--- src/rtl/demokit_vga_pkg.sv ---
// Shared 640x480@60 timing constants and the TinyVGA PMOD bit layout for the demokit VGA path.
// Used by vga_timing_gen (optional PMOD packing enabled by VGA_PMOD_PACK_EN).
package demokit_vga_pkg;

   localparam int H_DISPLAY = 640;
   localparam int H_FRONT   = 16;
   localparam int H_SYNC    = 96;
   localparam int H_BACK    = 48;
   localparam int V_DISPLAY = 480;
   localparam int V_FRONT   = 10;
   localparam int V_SYNC    = 2;
   localparam int V_BACK    = 33;

   localparam int H_TOTAL      = H_DISPLAY + H_FRONT + H_SYNC + H_BACK;
   localparam int V_TOTAL      = V_DISPLAY + V_FRONT + V_SYNC + V_BACK;
   localparam int H_SYNC_START = H_DISPLAY + H_FRONT;
   localparam int H_SYNC_END   = H_SYNC_START + H_SYNC;
   localparam int V_SYNC_START = V_DISPLAY + V_FRONT;
   localparam int V_SYNC_END   = V_SYNC_START + V_SYNC;

   localparam int   POS_W    = 10;
   localparam logic SYNC_POL = 1'b0;

   // Bit positions inside the 6-bit rgb bus {R1,R0,G1,G0,B1,B0}
   localparam int RGB_R1 = 5;
   localparam int RGB_R0 = 4;
   localparam int RGB_G1 = 3;
   localparam int RGB_G0 = 2;
   localparam int RGB_B1 = 1;
   localparam int RGB_B0 = 0;

   // Half-open window test lo <= pos < hi on a position counter
   function automatic logic in_window(input logic [POS_W-1:0] pos, input int lo, input int hi);
      return (pos >= POS_W'(lo)) && (pos < POS_W'(hi));
   endfunction

endpackage

--- src/rtl/vga_timing_gen.sv ---
// Free-running VGA timing generator: registered sync, blanking, coordinates and strobes.
// Define VGA_PMOD_PACK_EN to add the rgb input and the packed TinyVGA PMOD byte on uo_out.
module vga_timing_gen
   import demokit_vga_pkg::*;
#(
   parameter int   H_DISPLAY = demokit_vga_pkg::H_DISPLAY,
   parameter int   H_FRONT   = demokit_vga_pkg::H_FRONT,
   parameter int   H_SYNC    = demokit_vga_pkg::H_SYNC,
   parameter int   H_BACK    = demokit_vga_pkg::H_BACK,
   parameter int   V_DISPLAY = demokit_vga_pkg::V_DISPLAY,
   parameter int   V_FRONT   = demokit_vga_pkg::V_FRONT,
   parameter int   V_SYNC    = demokit_vga_pkg::V_SYNC,
   parameter int   V_BACK    = demokit_vga_pkg::V_BACK,
   parameter logic SYNC_POL  = demokit_vga_pkg::SYNC_POL
) (
   input  logic             clk,
   input  logic             rst_n,
   input  logic             ena,
`ifdef VGA_PMOD_PACK_EN
   input  logic [5:0]       rgb,
   output logic [7:0]       uo_out,
`endif
   output logic             hsync,
   output logic             vsync,
   output logic             display_on,
   output logic [POS_W-1:0] hpos,
   output logic [POS_W-1:0] vpos,
   output logic             line_start,
   output logic             frame_start,
   output logic [7:0]       frame
);

   localparam int LINE_LEN    = H_DISPLAY + H_FRONT + H_SYNC + H_BACK;
   localparam int FRAME_LINES = V_DISPLAY + V_FRONT + V_SYNC + V_BACK;
   localparam int HS_START    = H_DISPLAY + H_FRONT;
   localparam int HS_END      = HS_START + H_SYNC;
   localparam int VS_START    = V_DISPLAY + V_FRONT;
   localparam int VS_END      = VS_START + V_SYNC;

   logic [POS_W-1:0] hpos_reg, hpos_next;
   logic [POS_W-1:0] vpos_reg, vpos_next;
   logic [7:0]       frame_reg, frame_next;
   logic             started_reg;
   logic             hsync_reg, hsync_next;
   logic             vsync_reg, vsync_next;
   logic             display_on_reg, display_on_next;
   logic             line_start_reg, line_start_next;
   logic             frame_start_reg, frame_start_next;

   // The first enabled edge after reset only publishes position 0/0 with its decodes;
   // the counters start moving from the edge after that.
   always_comb begin
      hpos_next  = hpos_reg;
      vpos_next  = vpos_reg;
      frame_next = frame_reg;
      if (started_reg) begin
         if (hpos_reg == POS_W'(LINE_LEN - 1)) begin
            hpos_next = '0;
            if (vpos_reg == POS_W'(FRAME_LINES - 1)) begin
               vpos_next  = '0;
               frame_next = frame_reg + 8'd1;
            end else begin
               vpos_next = vpos_reg + 1'b1;
            end
         end else begin
            hpos_next = hpos_reg + 1'b1;
         end
      end
   end

   // Decodes use the next counts so each registered flag matches the position shown with it
   always_comb begin
      hsync_next       = in_window(hpos_next, HS_START, HS_END) ? SYNC_POL : ~SYNC_POL;
      vsync_next       = in_window(vpos_next, VS_START, VS_END) ? SYNC_POL : ~SYNC_POL;
      display_on_next  = (hpos_next < POS_W'(H_DISPLAY)) && (vpos_next < POS_W'(V_DISPLAY));
      line_start_next  = (hpos_next == '0);
      frame_start_next = (hpos_next == '0) && (vpos_next == '0);
   end

   always_ff @(posedge clk or negedge rst_n) begin
      if (!rst_n) begin
         hpos_reg        <= '0;
         vpos_reg        <= '0;
         frame_reg       <= '0;
         started_reg     <= 1'b0;
         hsync_reg       <= ~SYNC_POL;
         vsync_reg       <= ~SYNC_POL;
         display_on_reg  <= 1'b0;
         line_start_reg  <= 1'b0;
         frame_start_reg <= 1'b0;
      end else if (ena) begin
         hpos_reg        <= hpos_next;
         vpos_reg        <= vpos_next;
         frame_reg       <= frame_next;
         started_reg     <= 1'b1;
         hsync_reg       <= hsync_next;
         vsync_reg       <= vsync_next;
         display_on_reg  <= display_on_next;
         line_start_reg  <= line_start_next;
         frame_start_reg <= frame_start_next;
      end
   end

   assign hpos        = hpos_reg;
   assign vpos        = vpos_reg;
   assign frame       = frame_reg;
   assign hsync       = hsync_reg;
   assign vsync       = vsync_reg;
   assign display_on  = display_on_reg;
   assign line_start  = line_start_reg;
   assign frame_start = frame_start_reg;

`ifdef VGA_PMOD_PACK_EN
   logic [5:0] rgb_vis;
   logic [7:0] uo_out_reg;

   // rgb is computed by the pixel path from the current hpos/vpos, so it pairs with the current syncs
   assign rgb_vis = display_on_reg ? rgb : 6'd0;

   always_ff @(posedge clk or negedge rst_n) begin
      if (!rst_n) begin
         uo_out_reg <= '0;
      end else if (ena) begin
         uo_out_reg <= {hsync_reg, rgb_vis[RGB_B0], rgb_vis[RGB_G0], rgb_vis[RGB_R0],
                        vsync_reg, rgb_vis[RGB_B1], rgb_vis[RGB_G1], rgb_vis[RGB_R1]};
      end
   end

   assign uo_out = uo_out_reg;
`endif

endmodule
--- config.mk ---
export PLATFORM = ihp-sg13g2
export DESIGN_NAME = vga_timing_gen
export DESIGN_NICKNAME = d
export VERILOG_FILES = /design/src/rtl/demokit_vga_pkg.sv /design/src/rtl/vga_timing_gen.sv
export SDC_FILE = /design/constraint.sdc
export NUM_CORES = 1
export LEC_CHECK = 0
export BUFFER_PORTS_ARGS = -buffer_cell sg13g2_buf_2
export CAP_MARGIN = 5
export CORE_MARGIN = 17
export CORE_UTILIZATION = 50
export DETAILED_ROUTE_END_ITERATION = 10
export HOLD_SLACK_MARGIN = 0.06
export PLACE_DENSITY = 0.74
export SYNTH_ARGS = -nofsm -noshare
export SYNTH_HDL_FRONTEND = slang
export SYNTH_SLANG_ARGS = --single-unit
--- constraint.sdc ---
create_clock -name clk -period 1.84 [get_ports clk]
set_clock_uncertainty 0.15 [all_clocks]
set_input_delay 0.368 -clock clk [delete_from_list [all_inputs] [get_ports clk]]
set_output_delay 0.368 -clock clk [all_outputs]
set_load 0.02 [all_outputs]
==> results by group, run 1 <==
Final layout
  – Fraction of layout cells with a size suffix above 1: 18.0%
  – Fill count: between 300 and 400
  – Final non-filler cell total: roughly 260
  – Area growth syn-to-layout: 16.7%
  – Diodes inserted: 0
  – Layout net count: approximately 250

Routing
  – Drt drc: 0
  – DR iter-0 viols: between 50 and 60
  – Post-Route WL: 5610 um
  – Post-route antenna net violation count: 0
  – Vias: around 1,500
  – Vias per inst: ~5.8
  – TritonRoute pass-1 iters: 4
  – DR WL/cell: 22.0 um

Worst setup path
  – Worst reg2reg startpoint: hpos[2]
  – Worst setup SP type: flip-flop
  – Critical path cell sequence: nand4_1 -> nor4_1 -> buf_1 -> buf_1 -> nand2_1 -> xnor2_1 -> nand4_1 -> o21ai_1
  – Critical path's largest stage delay: 0.24 ns
  – Critical Path Fanout Max: 7
  – Crit-path slowest cell: dfrbpq_1
  – Critical path type: flip-flop to flip-flop
  – Arrival @ worst endpoint: around 1.6 ns
  – Crit path capture type: flip-flop
  – R2R depth: 8
  – Worst path required time: 1.79 ns
  – Worst flop-to-flop path endpoint: vsync
  – Setup slack, reg-to-reg: 0.19 ns

Synth
  – Yosys top cell by area: dfrbpq_1
  – Most common cell in the netlist: dfrbpq_1
  – Synthesized area: between 0.003 and 0.004 mm2
  – Top_reg_cell synth: dfrbpq_1
  – Post-Synthesis Cells: 194
  – Largest cells by area after synthesis: dfrbpq_1, xnor2_1, nand2_1
  – Count of unique library cells instantiated by Yosys: 30
  – Mean post-synth cell area: about 17 um2
  – Proportion of netlist area held by the largest area contributor: about half
  – Syn Nets: around 200
  – Leading cell types by count after synthesis: dfrbpq_1, xnor2_1, nand2_1
  – Warnings, synthesis: 1
  – Sequential share of the synthesized area: about half
  – FF+latch count, synth: 34

Floorplan
  – Die area: between 0.01 and 0.015 mm2
  – N_taps: 0
  – Initial core utilization: around 54%
  – Site Rows: 20
  – Die Y: 115 um
  – IO Pins: 36
  – Die Wd: ~120 um
  – Core box area: 0.00610 mm2

Min path
  – Hold Startpoint: frame[7]
  – Worst Hold Class: flip-flop to flip-flop
  – Hold Crit Depth: 1
  – Hold endpoint: frame[7]

Power
  – Reg power frac: between 60 and 70%
  – Net Switching: a little under 0.4 mW
  – Sw Share: 21.9%
  – Comb power frac: about 15%
  – Pwr Density: 469 mW/mm2
  – Clock network power share: between 20% and 30%
  – Worst vdd ir: between 0.01 and 0.015 V
  – Int Pwr: around 1.4 mW
  – Leakage: between 150 and 200 nW

Timing
  – RSZ-0062 raised after global routing: no
  – Final hold violations: 0
  – Final setup TNS: 0 ns
  – Final Cycle Share: between 80 and 90%
  – Final worst path period need: around 1.6 ns
  – Hold WS: 0.131 ns
  – Max-fanout violation count: 0
  – Final Setup Violations: 0
  – Rel. slew slack: 90.9%
  – Final Max Tran Viols: 0
  – Slew @ Worst Pin: 0.227 ns
  – Maximum clock rate: approximately 610 MHz
  – Setup WS post-layout: around 0.19 ns

Flow run
  – Maxcap violations: 0

Global route
  – All-Layer GR Usage: ~6.2%
  – Global-route wire length before repair: 9240 um
  – Remaining global-route overflow: 0
  – Number of global-route vias before repair: 1,526
  – Initial antenna violation count: 0
  – Largest net degree at the start of global routing: 9

Placed design
  – Place WS: about 0.20 ns
  – Gp weighted congestion: between 0.4 and 0.5
  – HPWL after DPL: around 4400 um
  – PortBufs: 35
  – Cell count after placement: 240

Clock network
  – Max H-tree Level: 3
  – Cts repair resizes: 0
  – Deepest clock path buffer count: 2
  – Worst-skew pair later-pin latency: 0.22 ns
  – Clock sinks: 34
  – CTS tree: built
  – Reg clk slew, reported paths: 0.04 ns
  – Cts bufs inserted: 9
  – Root Driver: buf_4
  – CTS Hold Bufs: 0
  – Post-CTS Setup Bufs: 0

Run status
  – Status: finished, final reports clean
-- placed cells by master, fill, tap and decap left out --
master,instances
a21o_1,2
a21oi_1,7
a221oi_1,1
a22oi_1,2
and2_1,6
and3_1,1
and4_1,4
buf_1,19
buf_2,35
buf_4,9
dfrbpq_1,34
inv_1,14
mux2_1,2
nand2_1,20
nand2b_1,2
nand3_1,12
nand3b_1,2
nand4_1,9
nor2_1,10
nor2b_1,3
nor3_1,3
nor3_2,1
nor4_1,5
nor4_2,1
o21ai_1,14
or2_1,7
or3_1,2
or4_1,1
xnor2_1,23
xor2_1,4
-- through the flow --
step                total power [mW]  instance area, um2  utilization [%]
floorplan                       1.34                3300                -
global placement                1.45                3690             60.5
detailed placement              1.46                3690             60.5
CTS                             1.82                3850             63.2
global route                    1.89                3850             63.2
finish                          1.81                3850             63.2
-- critical path: cells and delay by family, from the launching register on --
kind,cells,cell delay (ns)
buffers and inverters,2,0.31
xor gates and xnor gates,1,0.08
DFF,1,0.24
and+or+nand+nor,4,0.65
AOI/OAI and AO/OA,1,0.10
-- worst max-delay path by stage --
stage / to / slack, ns / cells after the start / startpoint
finish: vsync / 0.19 / 8 / hpos[2]
global route: vsync / 0.02 / 8 / hpos[2]
CTS: vsync / 0.18 / 8 / hpos[2]
detailed placement: vsync / 0.20 / 8 / hpos[2]
global placement: vsync / 0.22 / 8 / hpos[2]
floorplan: frame[7] / 0.16 / 7 / hpos[2]
-- per-layer routing --
| metal | up-vias | routed length [um] | GRT usage, % |
|---|---|---|---|
| Metal4 | 0 | 75 | 0 |
| Metal1 | 829 | - | - |
| Metal2 | 630 | 2960 | 15.7 |
| Metal5 | - | 0 | 0 |
| Metal3 | 18 | 2570 | 10.0 |
-- power by group through the flow --
stage                     sequential (mW)  combinational [mW]  clock (mW)
after detailed placement             1.18               0.273           0
after floorplan                      1.22               0.125           0
after CTS                            1.17               0.278       0.374
final                                1.17               0.274       0.365
after global placement               1.18               0.273           0
after global routing                 1.18               0.301       0.407
-- cells by family (layout without fill, tap and decap cells) --
kind of cell	count (synthesis)	in the layout	share of synthesized area, %
and+or+nand+nor	89	89	25.6
DFF	34	34	50.5
xor gates and xnor gates	27	27	11.9
AOI/OAI and AO/OA	26	26	7.64
buffers and inverters	16	77	3.35
muxes	2	2	1.10
-- layout make-up --
type | count | area (um2) | share of cell area [%]
clock buffer | 9 | 131 | 3.39
clock inverter | 6 | 32.7 | 0.848
inverter | 8 | 43.5 | 1.13
multi-input combinational | 144 | 1520 | 39.6
sequential | 34 | 1670 | 43.2
timing repair buffer | 54 | 455 | 11.8
Power figures use the tool's default switching activity.
==> run 2, diff against run 1 <==
--- a/config.mk
+++ b/config.mk
@@ -5,13 +5,14 @@
 export SDC_FILE = /design/constraint.sdc
 export NUM_CORES = 1
 export LEC_CHECK = 0
+export ABC_AREA = 1
 export BUFFER_PORTS_ARGS = -buffer_cell sg13g2_buf_2
 export CAP_MARGIN = 5
 export CORE_MARGIN = 17
 export CORE_UTILIZATION = 50
 export DETAILED_ROUTE_END_ITERATION = 10
 export HOLD_SLACK_MARGIN = 0.06
-export PLACE_DENSITY = 0.74
+export PLACE_DENSITY = 0.73
 export SYNTH_ARGS = -nofsm -noshare
 export SYNTH_HDL_FRONTEND = slang
 export SYNTH_SLANG_ARGS = --single-unit
==> run 2 against run 1 <==
Compared with the run above:
- routed wire length is 11% higher
- sequential power is 8% higher
- first-iteration DRC count rose by 22%
- critical path depth is 4 higher
- critical endpoint is now frame_start
- highest routed layer is now Metal5
==> results by group, run 2 <==
Synth
  – Top_reg_cell synth: dfrbpq_1 (unchanged)
  – Yosys top cell by area: dfrbpq_1 (unchanged)
  – Count of unique library cells instantiated by Yosys: 26 (was 30)
  – Most common cell in the netlist: nand2_1 (was dfrbpq_1)
  – Synthesized area: 0.00349 mm2 (was 0.00330 mm2)
  – Post-Synthesis Cells: 243 (was 194)
  – Sequential share of the synthesized area: 47.7% (was 50.5%)
  – Leading cell types by count after synthesis: nand2_1, dfrbpq_1, nor2_1 (was dfrbpq_1, xnor2_1, nand2_1)
  – Syn Nets: 246 (was 197)
  – Proportion of netlist area held by the largest area contributor: 47.7% (was 50.5%)
  – Warnings, synthesis: 1 (unchanged)
  – Largest cells by area after synthesis: dfrbpq_1, nand2_1, nor2_1 (was dfrbpq_1, xnor2_1, nand2_1)
  – Mean post-synth cell area: 14.4 um2 (was 17.0 um2)
  – FF+latch count, synth: 34 (unchanged)

Final layout
  – Final non-filler cell total: 298 (was 255)
  – Layout net count: 297 (was 254)
  – Diodes inserted: 0 (unchanged)
  – Fraction of layout cells with a size suffix above 1: 22.1% (was 18.0%)
  – Final Cell Area: 0.00400 mm2 (was 0.00385 mm2)
  – Fill count: 371 (was 319)
  – Final Core Density: 60.7% (was 63.2%)
  – Area growth syn-to-layout: 14.8% (was 16.7%)
  – Most frequent cells in the layout: nand2_1, buf_2, dfrbpq_1, inv_1, nor2_1 (was buf_2, dfrbpq_1, xnor2_1, nand2_1, buf_1)
  – Most common cell after layout, fill and taps aside: nand2_1 (was buf_2)

Power
  – Worst vdd ir: 0.00900 V (was 0.0111 V)
  – Leakage: 180 nW (was 158 nW)
  – Pwr Density: 556 mW/mm2 (was 469 mW/mm2)

Global route
  – Global-route wire length before repair: 9860 um (was 9240 um)
  – Number of global-route vias before repair: 1,690 (was 1,526)
  – Initial antenna violation count: 0 (unchanged)
  – All-Layer GR Usage: 6.45% (was 6.24%)
  – Remaining global-route overflow: 0 (unchanged)
  – Largest net degree at the start of global routing: 9 (unchanged)

Clock network
  – Clock sinks: 34 (unchanged)
  – Reg clk slew, reported paths: 0.04 ns (about the same)
  – Root Driver: buf_4 (unchanged)
  – CTS tree: built (unchanged)
  – Cts bufs inserted: 9 (unchanged)
  – CTS Hold Bufs: 0 (unchanged)
  – Post-CTS Setup Bufs: 0 (unchanged)
  – Max H-tree Level: 3 (unchanged)
  – Cts repair resizes: 0 (unchanged)
  – Deepest clock path buffer count: 2 (unchanged)
  – Worst-skew pair later-pin latency: 0.22 ns (about the same)

Placed design
  – Cell count after placement: 283 (was 240)
  – Gp weighted congestion: 0.465 (was 0.493)
  – Cell Area, Placed: 0.00384 mm2 (was 0.00369 mm2)
  – PortBufs: 35 (unchanged)
  – HPWL after DPL: 4940 um (was 4350 um)

Routing
  – DR WL/cell: 20.9 um (was 22.0 um)
  – Vias per inst: 5.48 (was 5.79)
  – Post-route antenna net violation count: 0 (unchanged)
  – Post-Route WL: 6210 um (was 5610 um)
  – Vias: 1,633 (was 1,477)
  – DR iter-0 viols: 72 (was 59)
  – TritonRoute pass-1 iters: 4 (unchanged)
  – Drt drc: 0 (unchanged)

Timing
  – Slew @ Worst Pin: 0.290 ns (was 0.227 ns)
  – Final Setup Violations: 0 (unchanged)
  – Final Max Tran Viols: 0 (unchanged)
  – Final Cycle Share: 89.0% (was 89.6%)
  – Final worst path period need: 1.64 ns (was 1.65 ns)
  – Max-fanout violation count: 0 (unchanged)
  – Final hold violations: 0 (unchanged)
  – RSZ-0062 raised after global routing: no (unchanged)
  – Final setup TNS: 0 ns (unchanged)
  – Rel. slew slack: 88.4% (was 90.9%)
  – Maximum clock rate: 611 MHz (was 607 MHz)

Flow run
  – Maxcap violations: 0 (unchanged)

Worst setup path
  – Arrival @ worst endpoint: 1.60 ns (about the same)
  – Cell mode on critical path: nand2_1
  – CP top delay family: simple AND/OR/NAND/NOR gates (unchanged)
  – Critical Path Fanout Max: 6 (was 7)
  – Critical path cell sequence: nand2_2 -> nor2_2 -> nand3_1 -> nor3_2 -> nand2_2 -> nor2_2 -> nor2_1 -> nand2_1 -> nand2_1 -> nor2_1 -> nand2_1 -> nand2_1 (was nand4_1 -> nor4_1 -> buf_1 -> buf_1 -> nand2_1 -> xnor2_1 -> nand4_1 -> o21ai_1)
  – Beginning of the critical path: hpos[0] (was hpos[2])
  – Worst setup SP type: flip-flop (unchanged)
  – Crit-path slowest cell: dfrbpq_1 (unchanged)
  – Buf+Inv Stages, Crit Path: 0 (was 2)
  – Critical path type: flip-flop to flip-flop (unchanged)
  – Worst reg2reg startpoint: hpos[0] (was hpos[2])
  – Worst path required time: 1.80 ns (was 1.79 ns)
  – Crit path capture type: flip-flop (unchanged)
  – Critical path's largest stage delay: 0.26 ns (was 0.24 ns)

Min path
  – Hold Startpoint: frame[7] (unchanged)
  – Worst Hold Class: flip-flop to flip-flop (unchanged)

Floorplan
  – Site Rows: 21 (was 20)
  – Die Y: 118 um (was 115 um)
  – Initial core utilization: 52.9% (was 54.1%)
  – Core box area: 0.00659 mm2 (was 0.00610 mm2)
  – Die area: 0.0138 mm2 (was 0.0133 mm2)
  – Die Wd: 118 um (was 115 um)
  – IO Pins: 36 (unchanged)
  – N_taps: 0 (unchanged)

Run status
  – Status: finished, final reports clean (unchanged)
==> run 2: cell types whose count changed after synthesis, sizes merged, moves of 4 or more <==
cell | previous run | this run
inv | 8 | 28
nand2 | 20 | 55
nand3 | 12 | 17
xnor2 | 23 | 8
a21oi | 7 | 18
nor2 | 10 | 32
or2 | 7 | 1
and4 | 4 | 0
nor4 | 6 | 1
nor2b | 3 | 7
and2 | 6 | 0
nand4 | 9 | 4
==> run 2: power breakdown <==
| group | switching [mW] | internal (mW) |
|---|---|---|
| sequential | 0.105 | 1.16 |
| combinational | 0.353 | 0.235 |
| clock | 0.186 | 0.189 |
==> run 2: area by class of cell <==
class / instances / area, um2 / area share (%)
clock buffer: 9 / 131 / 3.26
multi-input combinational: 175 / 1620 / 40.4
inverter: 28 / 160 / 3.99
timing repair buffer: 46 / 397 / 9.92
sequential: 34 / 1670 / 41.6
clock inverter: 6 / 32.7 / 0.816
==> run 2: kinds of logic after synthesis <==
kind of cell | count (synthesis) | synth area share [%]
and+or+nand+nor | 132 | 32.7
DFF | 34 | 47.7
buffers and inverters | 34 | 5.88
AOI/OAI and AO/OA | 29 | 7.70
xor gates and xnor gates | 12 | 4.99
muxes | 2 | 1.04
==> run 2: worst paths after layout <==
kind	endpoint	slack [ns]	cells past startpoint
max in group asynchronous	hpos[2]	0.99	2
min reg2reg	frame[7]	0.13	1
max	frame_start	0.20	12
min in group asynchronous	vsync	0.23	1
min	frame[7]	0.13	1
max reg2reg	frame_start	0.20	12
==> run 2: metrics by stage <==
step / hold slack, ns / setup WS, ns / total power, mW
after floorplan: 0.118 / 0.388 / 1.67
after global placement: 0.121 / 0.255 / 1.87
after detailed placement: 0.124 / 0.249 / 1.87
after CTS: 0.139 / 0.228 / 2.24
after global routing: 0.149 / 0.0603 / 2.35
final: 0.133 / 0.203 / 2.23
==> run 2: layer usage <==
layer | GRT usage, % | up-vias | wire length [um]
Metal3 | 11.1 | 10 | 2970
Metal5 | 0 | - | 21
Metal4 | 0 | 3 | 52
Metal2 | 15.2 | 708 | 3170
Metal1 | - | 912 | -
==> run 3, diff against run 2 <==
--- a/config.mk
+++ b/config.mk
@@ -6,13 +6,13 @@
 export NUM_CORES = 1
 export LEC_CHECK = 0
 export ABC_AREA = 1
-export BUFFER_PORTS_ARGS = -buffer_cell sg13g2_buf_2
 export CAP_MARGIN = 5
 export CORE_MARGIN = 17
 export CORE_UTILIZATION = 50
 export DETAILED_ROUTE_END_ITERATION = 10
+export DONT_BUFFER_PORTS = 1
 export HOLD_SLACK_MARGIN = 0.06
-export PLACE_DENSITY = 0.73
+export PLACE_DENSITY = 0.67
 export SYNTH_ARGS = -nofsm -noshare
 export SYNTH_HDL_FRONTEND = slang
 export SYNTH_SLANG_ARGS = --single-unit
==> run 3 against run 2 <==
Compared with the run above:
- register-to-register slack is essentially flat
- clock power is essentially flat
- count of clock-buffer cells in the layout is the same
- hold slack lost 0.067 ns
- die area is the same
- routed wire length grew 2.5%
- critical path type unchanged
- first-iteration DRC count shrank 1.4%
- core utilization shrank 4.1 points
- final area shrank 6.7%
- largest power group unchanged
- fmax shrank 0.80%
==> results by group, run 3 (synthesis gave the netlist of run 2 again) <==
Run status
  – Status: finished, final reports clean (unchanged)

Routing
  – Vias per inst: 5.82 (was 5.48)
  – Vias: 1,547 (was 1,633)
  – Post-route antenna net violation count: 0 (unchanged)
  – Post-Route WL: 6370 um (was 6210 um)
  – TritonRoute pass-1 iters: 4 (unchanged)
  – DR WL/cell: 23.9 um (was 20.9 um)
  – DR iter-0 viols: 71 (was 72)
  – Drt drc: 0 (unchanged)

Clock network
  – Post-CTS Setup Bufs: 0 (unchanged)
  – Cts repair resizes: 0 (unchanged)
  – Root Driver: buf_4 (unchanged)
  – Cts bufs inserted: 9 (unchanged)
  – CTS Hold Bufs: 0 (unchanged)
  – Deepest clock path buffer count: 2 (unchanged)
  – Worst-skew pair later-pin latency: 0.23 ns (was 0.22 ns)
  – Max H-tree Level: 3 (unchanged)
  – CTS tree: built (unchanged)
  – Clock sinks: 34 (unchanged)
  – Reg clk slew, reported paths: 0.05 ns (was 0.04 ns)

Global route
  – Number of global-route vias before repair: 1,632 (was 1,690)
  – Remaining global-route overflow: 0 (unchanged)
  – All-Layer GR Usage: 6.67% (was 6.45%)
  – Largest net degree at the start of global routing: 36 (was 9)
  – Global-route wire length before repair: 10,100 um (was 9860 um)
  – Initial antenna violation count: 0 (unchanged)

Power
  – Total power: 2.17 mW (was 2.23 mW)
  – Pwr Density: 581 mW/mm2 (was 556 mW/mm2)
  – Worst vdd ir: 0.00311 V (was 0.00900 V)
  – Leakage: 192 nW (was 180 nW)

Worst setup path
  – Critical Path Fanout Max: 4 (was 6)
  – Crit-path slowest cell: dfrbpq_1 (unchanged)
  – Crit path capture type: flip-flop (unchanged)
  – Critical path type: flip-flop to flip-flop (unchanged)
  – Critical path cell sequence: nand2_2 -> nor2_2 -> nand3_1 -> nor3_2 -> nor2_1 -> nand3b_1 -> nand2_2 -> nand2_1 -> nand3_1 -> nand2_1 (was nand2_2 -> nor2_2 -> nand3_1 -> nor3_2 -> nand2_2 -> nor2_2 -> nor2_1 -> nand2_1 -> nand2_1 -> nor2_1 -> nand2_1 -> nand2_1)
  – Arrival @ worst endpoint: 1.61 ns (was 1.60 ns)
  – Worst path required time: 1.80 ns (about the same)
  – Worst setup SP type: flip-flop (unchanged)
  – Critical path's largest stage delay: 0.27 ns (was 0.26 ns)

Timing
  – Max-fanout violation count: 0 (unchanged)
  – Final Max Tran Viols: 0 (unchanged)
  – Hold WS: 0.0664 ns (was 0.133 ns)
  – Rel. slew slack: 89.6% (was 88.4%)
  – Final worst path period need: 1.65 ns (was 1.64 ns)
  – Final Setup Violations: 0 (unchanged)
  – RSZ-0062 raised after global routing: no (unchanged)
  – Maximum clock rate: 606 MHz (was 611 MHz)
  – Final Cycle Share: 89.7% (was 89.0%)
  – Slew @ Worst Pin: 0.261 ns (was 0.290 ns)
  – Final setup TNS: 0 ns (unchanged)
  – Final hold violations: 0 (unchanged)
  – Setup WS post-layout: 0.190 ns (was 0.203 ns)

Floorplan
  – Core box area: 0.00659 mm2 (unchanged)
  – Die Y: 118 um (unchanged)
  – IO Pins: 36 (unchanged)
  – Die area: 0.0138 mm2 (unchanged)
  – N_taps: 0 (unchanged)
  – Site Rows: 21 (unchanged)
  – Die Wd: 118 um (unchanged)
  – Initial core utilization: 52.9% (unchanged)

Placed design
  – HPWL after DPL: 4590 um (was 4940 um)
  – Place WS: 0.184 ns (was 0.249 ns)
  – PortBufs: 0 (was 35)
  – Cell Area, Placed: 0.00352 mm2 (was 0.00384 mm2)
  – Gp weighted congestion: 0.477 (was 0.465)
  – Cell count after placement: 248 (was 283)

Final layout
  – Diodes inserted: 0 (unchanged)
  – Layout net count: 265 (was 297)
  – Fill count: 382 (was 371)
  – Final Cell Area: 0.00374 mm2 (was 0.00400 mm2)
  – Most frequent cells in the layout: nand2_1, dfrbpq_1, inv_1, nor2_1 (was nand2_1, buf_2, dfrbpq_1, inv_1, nor2_1)
  – Area growth syn-to-layout: 7.07% (was 14.8%)
  – Final Core Density: 56.7% (was 60.7%)
  – Final non-filler cell total: 266 (was 298)
  – Most common cell after layout, fill and taps aside: nand2_1 (unchanged)
  – Fraction of layout cells with a size suffix above 1: 11.7% (was 22.1%)

Flow run
  – Maxcap violations: 0 (unchanged)

Min path
  – Worst Hold Class: primary input to flip-flop (was flip-flop to flip-flop)
==> run 3: worst max-delay path: cells and delay by family (launching register included) <==
family | cells | cell delay, ns
AND/OR/NAND/NOR | 10 | 1.11
flip-flops | 1 | 0.27
==> run 3: final cells by class <==
class	count	area, um2	area share [%]
sequential	34	1670	44.6
inverter	28	160	4.27
clock inverter	6	32.7	0.874
multi-input combinational	175	1620	43.3
clock buffer	9	131	3.50
timing repair buffer	14	129	3.45
==> run 3: routing by layer <==
layer / routed length (um) / part of all wire, % / vias to the layer above / GRT usage, %
Metal1: - / - / 845 / -
Metal2: 3070 / 48 / 687 / 15.2
Metal3: 3240 / 51 / 15 / 11.8
Metal4: 55 / 0.86 / 0 / 0
Metal5: 0 / 0 / - / 0
==> run 3: final timing paths <==
check                           depth (start not counted)  slack, ns         end  startpoint
worst max-delay path                                   10       0.19  display_on     hpos[1]
max in group asynchronous                               1       1.02     hpos[9]       rst_n
worst max register to register                         10       0.19  display_on     hpos[1]
worst min register to register                          2       0.14       vsync       vsync
min in group asynchronous                               0       0.08     vpos[3]       rst_n
worst min-delay path                                    1       0.07     vpos[3]         ena
==> run 3: power breakdown <==
part	total (mW)	internal [mW]	switching, mW
clock	0.376	0.189	0.187
sequential	1.26	1.16	0.106
combinational	0.530	0.192	0.338
total	2.17	1.54	0.632
